File: src/rtl/alu_pkg.sv
// Shared encodings for the execute-stage ALU: op classes, R-type function
// codes, 4-bit ALU control codes and the sequencer state enum.
package alu_pkg;

  localparam logic [1:0] ALUOP_ADD   = 2'b00;
  localparam logic [1:0] ALUOP_SUB   = 2'b01;
  localparam logic [1:0] ALUOP_RTYPE = 2'b10;
  localparam logic [1:0] ALUOP_AND   = 2'b11;

  localparam logic [5:0] FUNC_ADD   = 6'b100000;
  localparam logic [5:0] FUNC_SUB   = 6'b100010;
  localparam logic [5:0] FUNC_AND   = 6'b100100;
  localparam logic [5:0] FUNC_OR    = 6'b100101;
  localparam logic [5:0] FUNC_SLT   = 6'b101010;
  localparam logic [5:0] FUNC_NOR   = 6'b100111;
  localparam logic [5:0] FUNC_MULT  = 6'b011000;
  localparam logic [5:0] FUNC_MULTU = 6'b011001;
  localparam logic [5:0] FUNC_MFHI  = 6'b010000;
  localparam logic [5:0] FUNC_MFLO  = 6'b010010;

  localparam logic [3:0] CTRL_AND   = 4'b0000;
  localparam logic [3:0] CTRL_OR    = 4'b0001;
  localparam logic [3:0] CTRL_ADD   = 4'b0010;
  localparam logic [3:0] CTRL_SUB   = 4'b0110;
  localparam logic [3:0] CTRL_SLT   = 4'b0111;
  localparam logic [3:0] CTRL_NOR   = 4'b1100;
  localparam logic [3:0] CTRL_MULT  = 4'b1000;
  localparam logic [3:0] CTRL_MULTU = 4'b1001;
  localparam logic [3:0] CTRL_MFHI  = 4'b1010;
  localparam logic [3:0] CTRL_MFLO  = 4'b1011;

  typedef enum logic [1:0] {
    ST_IDLE = 2'd0,
    ST_MUL  = 2'd1,
    ST_FIN  = 2'd2
  } state_t;

  // True for the two control codes that need the iterative multiplier.
  function automatic logic is_mul(input logic [3:0] code);
    return (code == CTRL_MULT) || (code == CTRL_MULTU);
  endfunction

endpackage

File: src/rtl/alu_ctrl_decode.sv
// Combinational op-class / function-field to ALU control-code decoder.
module alu_ctrl_decode
  import alu_pkg::*;
(
  input  logic [1:0] alu_op,
  input  logic [5:0] func,
  output logic [3:0] ctrl
);

  // Op class picks the code directly except for R-type, which looks at func.
  always_comb begin
    ctrl = CTRL_AND;
    case (alu_op)
      ALUOP_ADD: ctrl = CTRL_ADD;
      ALUOP_SUB: ctrl = CTRL_SUB;
      ALUOP_AND: ctrl = CTRL_AND;
      default: begin
        case (func)
          FUNC_ADD:   ctrl = CTRL_ADD;
          FUNC_SUB:   ctrl = CTRL_SUB;
          FUNC_AND:   ctrl = CTRL_AND;
          FUNC_OR:    ctrl = CTRL_OR;
          FUNC_SLT:   ctrl = CTRL_SLT;
          FUNC_NOR:   ctrl = CTRL_NOR;
          FUNC_MULT:  ctrl = CTRL_MULT;
          FUNC_MULTU: ctrl = CTRL_MULTU;
          FUNC_MFHI:  ctrl = CTRL_MFHI;
          FUNC_MFLO:  ctrl = CTRL_MFLO;
          default:    ctrl = CTRL_AND;
        endcase
      end
    endcase
  end

endmodule

File: src/rtl/alu_seq_unit.sv
// Execute-stage ALU with handshake: single-cycle logic/arith ops plus a
// shift-add multiplier (one partial product per cycle) feeding HI/LO.
module alu_seq_unit
  import alu_pkg::*;
#(
  parameter int WIDTH = 32
) (
  input  logic             i_clk,
  input  logic             i_rst_n,
  input  logic             i_valid,
  output logic             o_ready,
  input  logic [1:0]       i_aluOp,
  input  logic [5:0]       i_func,
  input  logic [WIDTH-1:0] i_a,
  input  logic [WIDTH-1:0] i_b,
  output logic             o_valid,
  output logic [WIDTH-1:0] o_result,
  output logic             o_zero,
  output logic [3:0]       o_aluControl,
  output logic [WIDTH-1:0] o_hi,
  output logic [WIDTH-1:0] o_lo
);

  localparam int CNT_W = $clog2(WIDTH + 1);

  logic [3:0]              ctrl;
  logic                    accept;
  logic                    mul_signed;
  logic signed [WIDTH-1:0] a_s;
  logic signed [WIDTH-1:0] b_s;
  logic [WIDTH-1:0]        alu_res;
  state_t                  state;
  logic [CNT_W-1:0]        cnt;
  logic [2*WIDTH-1:0]      mcand;
  logic [2*WIDTH-1:0]      acc;
  logic [2*WIDTH-1:0]      prod;
  logic [WIDTH-1:0]        mplier;
  logic                    neg;

  // Magnitude of an operand; unsigned operands pass through untouched.
  function automatic logic [WIDTH-1:0] magnitude(input logic [WIDTH-1:0] v,
                                                 input logic sgn);
    return (sgn && v[WIDTH-1]) ? -v : v;
  endfunction

  // Sign fix-up of the magnitude product when operand signs differ.
  function automatic logic [2*WIDTH-1:0] apply_sign(input logic [2*WIDTH-1:0] p,
                                                    input logic n);
    return n ? -p : p;
  endfunction

  alu_ctrl_decode u_decode (
    .alu_op (i_aluOp),
    .func   (i_func),
    .ctrl   (ctrl)
  );

  assign accept     = i_valid & o_ready;
  assign mul_signed = (ctrl == CTRL_MULT);
  assign a_s        = i_a;
  assign b_s        = i_b;
  assign prod       = apply_sign(acc, neg);

  // Single-cycle result selection; unknown codes fall back to AND.
  always_comb begin
    alu_res = i_a & i_b;
    case (ctrl)
      CTRL_ADD:  alu_res = i_a + i_b;
      CTRL_SUB:  alu_res = i_a - i_b;
      CTRL_OR:   alu_res = i_a | i_b;
      CTRL_NOR:  alu_res = ~(i_a | i_b);
      CTRL_SLT:  alu_res = {{(WIDTH-1){1'b0}}, (a_s < b_s)};
      CTRL_MFHI: alu_res = o_hi;
      CTRL_MFLO: alu_res = o_lo;
      default:   alu_res = i_a & i_b;
    endcase
  end

  // Multiplier datapath: load magnitudes at accept, shift-add while in MUL.
  always_ff @(posedge i_clk) begin
    if (state == ST_IDLE && accept && is_mul(ctrl)) begin
      mcand  <= {{WIDTH{1'b0}}, magnitude(i_a, mul_signed)};
      mplier <= magnitude(i_b, mul_signed);
      acc    <= '0;
      neg    <= mul_signed & (i_a[WIDTH-1] ^ i_b[WIDTH-1]);
    end else if (state == ST_MUL) begin
      if (mplier[0]) acc <= acc + mcand;
      mcand  <= mcand << 1;
      mplier <= mplier >> 1;
    end
  end

  // Sequencer FSM with registered handshake, result and HI/LO outputs.
  always_ff @(posedge i_clk) begin
    if (!i_rst_n) begin
      state        <= ST_IDLE;
      cnt          <= '0;
      o_ready      <= 1'b0;
      o_valid      <= 1'b0;
      o_result     <= '0;
      o_zero       <= 1'b0;
      o_aluControl <= '0;
      o_hi         <= '0;
      o_lo         <= '0;
    end else begin
      o_valid <= 1'b0;
      case (state)
        ST_IDLE: begin
          o_ready <= 1'b1;
          if (accept) begin
            o_aluControl <= ctrl;
            if (is_mul(ctrl)) begin
              cnt     <= CNT_W'(WIDTH - 1);
              o_ready <= 1'b0;
              state   <= ST_MUL;
            end else begin
              o_result <= alu_res;
              o_zero   <= (alu_res == '0);
              o_valid  <= 1'b1;
            end
          end
        end
        ST_MUL: begin
          if (cnt == '0) state <= ST_FIN;
          else           cnt   <= cnt - 1'b1;
        end
        ST_FIN: begin
          o_hi     <= prod[2*WIDTH-1:WIDTH];
          o_lo     <= prod[WIDTH-1:0];
          o_result <= prod[WIDTH-1:0];
          o_zero   <= (prod[WIDTH-1:0] == '0);
          o_valid  <= 1'b1;
          o_ready  <= 1'b1;
          state    <= ST_IDLE;
        end
        default: state <= ST_IDLE;
      endcase
    end
  end

endmodule

File: config.mk
export PLATFORM = ihp-sg13g2
export DESIGN_NAME = alu_seq_unit
export DESIGN_NICKNAME = d
export VERILOG_FILES = /design/src/rtl/alu_pkg.sv /design/src/rtl/alu_ctrl_decode.sv /design/src/rtl/alu_seq_unit.sv
export SDC_FILE = /design/constraint.sdc
export NUM_CORES = 1
export LEC_CHECK = 0
export ABC_AREA = 1
export BUFFER_PORTS_ARGS = -buffer_cell sg13g2_buf_2
export CELL_PAD_IN_SITES_DETAIL_PLACEMENT = 0
export CELL_PAD_IN_SITES_GLOBAL_PLACEMENT = 1
export CORE_MARGIN = 17
export CORE_UTILIZATION = 45
export CTS_BUF_LIST = sg13g2_buf_4
export DETAILED_ROUTE_END_ITERATION = 8
export PLACE_DENSITY = 0.81
export SLEW_MARGIN = 20
export SYNTH_ARGS = -nofsm -noshare
export SYNTH_HDL_FRONTEND = slang
export SYNTH_SLANG_ARGS = --single-unit
File: constraint.sdc
create_clock -name i_clk -period 3.9 [get_ports i_clk]
set_clock_uncertainty 0.05 [all_clocks]
set_input_delay 0.195 -clock i_clk [delete_from_list [all_inputs] [get_ports i_clk]]
set_output_delay 0.195 -clock i_clk [all_outputs]
set_load 0.01 [all_outputs]
==> results.md <==
* Yosys warns at 1
* Tmin final at 3850 ps
* Slowest-stage cell, CP: dfrbpq_2
* Core Util, Final at 51.5%
* Slowest cell delay on critical path at 200 ps
* Final Wtd Congestion at 0.510
* Worst Path Max Fanout at 4
* Clock Path Buffers at 3
* Starting Density at 45.6%
* Crit Path Class: reg -> reg
* Metal3 wire len at 46800 um
* Core Area at 85500 um^2
* Detailed Place HPWL at 87600 um
* Highest Signal Layer: Metal5
* Synth Register Bits at 272
* Vias in the first global route at 21948
* Largest net degree at the start of global routing at 9
* CP required at 4160 ps
* Most common cell on crit path: nor2_2
* Initial DRC count at 1656
* Pleak at 2720 nW
* Placed Area at 42000 um^2
* Fin area at 44000 um^2
* R2R Setup Slk at 50 ps
* Routed vias at 22990
* Max frequency at 260 MHz
* H-Tree Depth at 3
* Power per cell area at 165 nW/um^2
* Share of layout cells above drive strength 1 at 8.15%
* Peak VDD IR at 5.03 mV
* Clk slew on worst S/H paths at 40 ps
* Global-route wire length before repair at 156000 um
* Metal2 WL at 52900 um
* Root Buffer: buf_4
* Fin Hold WS at 53.9 ps
* CTS tree: done
* Worst-margin pin slew at 576 ps
* Diodes inserted at 0
* CTS sink cnt at 272
* Fin. max-slew vios at 0
* Max-capacitance violation count at 0
* DRC at 0
* Max-fanout violation count at 0
* Worst rel slew slack at 77.0%
* HP Class: in -> reg
* WP data arrival at 4110 ps
* Total Die Area at 108000 um^2
* Layout net count at 3954
* Period utilization at 98.7%
* Metal4 WL at 5860 um
* Die width at 328 um
* Row cnt at 77
* Status: finished clean
* Final setup violation count at 0
* I/O pins at 178
* Initial antenna violation count at 0
* Power, Total at 7.27 mW
* Post-synth design cell area at 39000 um^2
* Startpoint Class: register
* Hold Violations, Final at 0
* Syn Inst Count at 3361
* Synth Area per Inst at 11.6 um^2
* RSZ-0062 raised after global routing: true
* Drt wl/cell at 27.0 um
* DRT Wirelength at 106000 um
* Register area share after synthesis at 34.2%
* Number of CTS-inserted buffers at 62
* Drt pass-1 iters at 5
* IO buf count at 177
* Area Overhead vs Synth at 13.0%
* Via-per-instance ratio at 5.88
* Synth cell types at 32
* Worst Setup End Kind: register
* GRT Residual Overflow at 0
* Clock Latency Late Sink at 480 ps
* Well Taps at 0
* Die Span Y at 328 um
* Post-route ant nets at 0
* Total GRT Usage at 12.5%
-- final timing paths --
| check | to | from | cells past startpoint |
|---|---|---|---|
| setup / recovery | o_hi[31]$_SDFFE_PN0P_ | acc[1]$_SDFFE_PP0P_ | 37 |
| hold / removal | mcand[6]$_DFFE_PP_ | i_a[6] | 4 |
| setup reg to reg | o_hi[31]$_SDFFE_PN0P_ | acc[1]$_SDFFE_PP0P_ | 37 |
| hold reg to reg | cnt[5]$_SDFFE_PN0P_ | cnt[5]$_SDFFE_PN0P_ | 1 |
-- final cells by class --
| cell class | count | area (um^2) |
|---|---|---|
| Fill cell | 5374 | 41500 |
| Multi-Input combinational cell | 2435 | 21600 |
| Sequential cell | 272 | 13300 |
| Timing Repair Buffer | 428 | 3730 |
| Inverter | 408 | 2230 |
| Tie cell | 272 | 1970 |
| Clock buffer | 65 | 943 |
| Clock inverter | 32 | 205 |
-- critical path: cells and delay by family (launching register included) --
kind | cells | cell delay (ps)
AND/OR/NAND/NOR | 30 | 3010
buffers and inverters | 5 | 270
flip-flops | 1 | 200
XOR/XNOR | 1 | 120
AO/OA/AOI/OAI | 1 | 70
-- sequential cells by signal, indices dropped and copies added, names as in the netlist --
signal and count:
acc 64, cnt 6, mcand 64, mplier 32
neg 1, o_aluControl 4, o_hi 32, o_lo 32
o_ready 1, o_result 32, o_valid 1, o_zero 1
state 2
-- cell usage in the layout, fill, tap and decap left out, drive strengths merged --
cell and n:
nand2 637, buf 463, nor2 448, inv 440, a21oi 419, o21ai 396
tiehi 272, dfrbpq 272, xnor2 154, nand3 120, nor2b 58, nand2b 41
a22oi 34, nor3 31, dlygate4sd3 30, xor2 23, a221oi 22, nand3b 14
nand4 11, a21o 10, and2 9, nor4 3, and3 3, or2 2
-- routing by layer --
metal	vias up	GRT usage [%]
Metal3	755	20.2
Metal5	-	0
Metal1	11734	-
Metal2	10490	30.1
Metal4	11	0.649
-- stage by stage --
| step | worst slack, ps | setup TNS, ps | instances |
|---|---|---|---|
| 3_5_place_dp | -1.59 | -1.59 | 3752 |
| 6_report | 50.5 | 0 | 3912 |
| 4_1_cts | 126 | 0 | 3874 |
| 3_3_place_gp | 53.7 | 0 | 3752 |
| 5_1_grt | -235 | -2290 | 3912 |
| 2_1_floorplan | 587 | 0 | 3632 |
-- Yosys cell counts (all sizes together) --
cell	instances	area (um^2)
xor2	23	334
or2	2	18.1
o21ai	396	3590
nor2	448	3300
nand4	11	120
nand3b	14	178
nor4	3	32.7
nor3	31	310
and2	9	81.6
xnor2	154	2240
a21o	10	127
nand3	120	1090
a21oi	419	3820
tiehi	1	7.26
and3	3	38.1
dfrbpq	272	13300
nor2b	58	526
nand2	637	4650
buf	245	1890
inv	408	2230
nand2b	41	372
a22oi	34	369
a221oi	22	319
-- power breakdown --
group          total (mW)  switching, mW  internal (mW)
Combinational        1.78           1.12          0.654
Sequential           4.07          0.125           3.94
Clock                1.43          0.784          0.644
Total                7.27           2.03           5.24
-- logic make-up (layout without fill, tap and decap cells) --
logic type,count (synthesis),count (layout),share of synthesized area (%)
buf+inv,653,933,10.6
flops,272,272,34.2
compound gates,881,881,21.1
xor+xnor,177,177,6.59
other cells,1,272,0.0186
simple gates,1377,1377,27.5
-- timing repair --
item / 4_1_cts / 5_1_grt
hold endpoints to repair: 26 / 5
setup buffers: 0 / 34
gates resized for setup: 0 / 28
setup endpoints to repair: 0 / 39
hold buffers: 25 / 5
(Power assumes the default switching activity.)
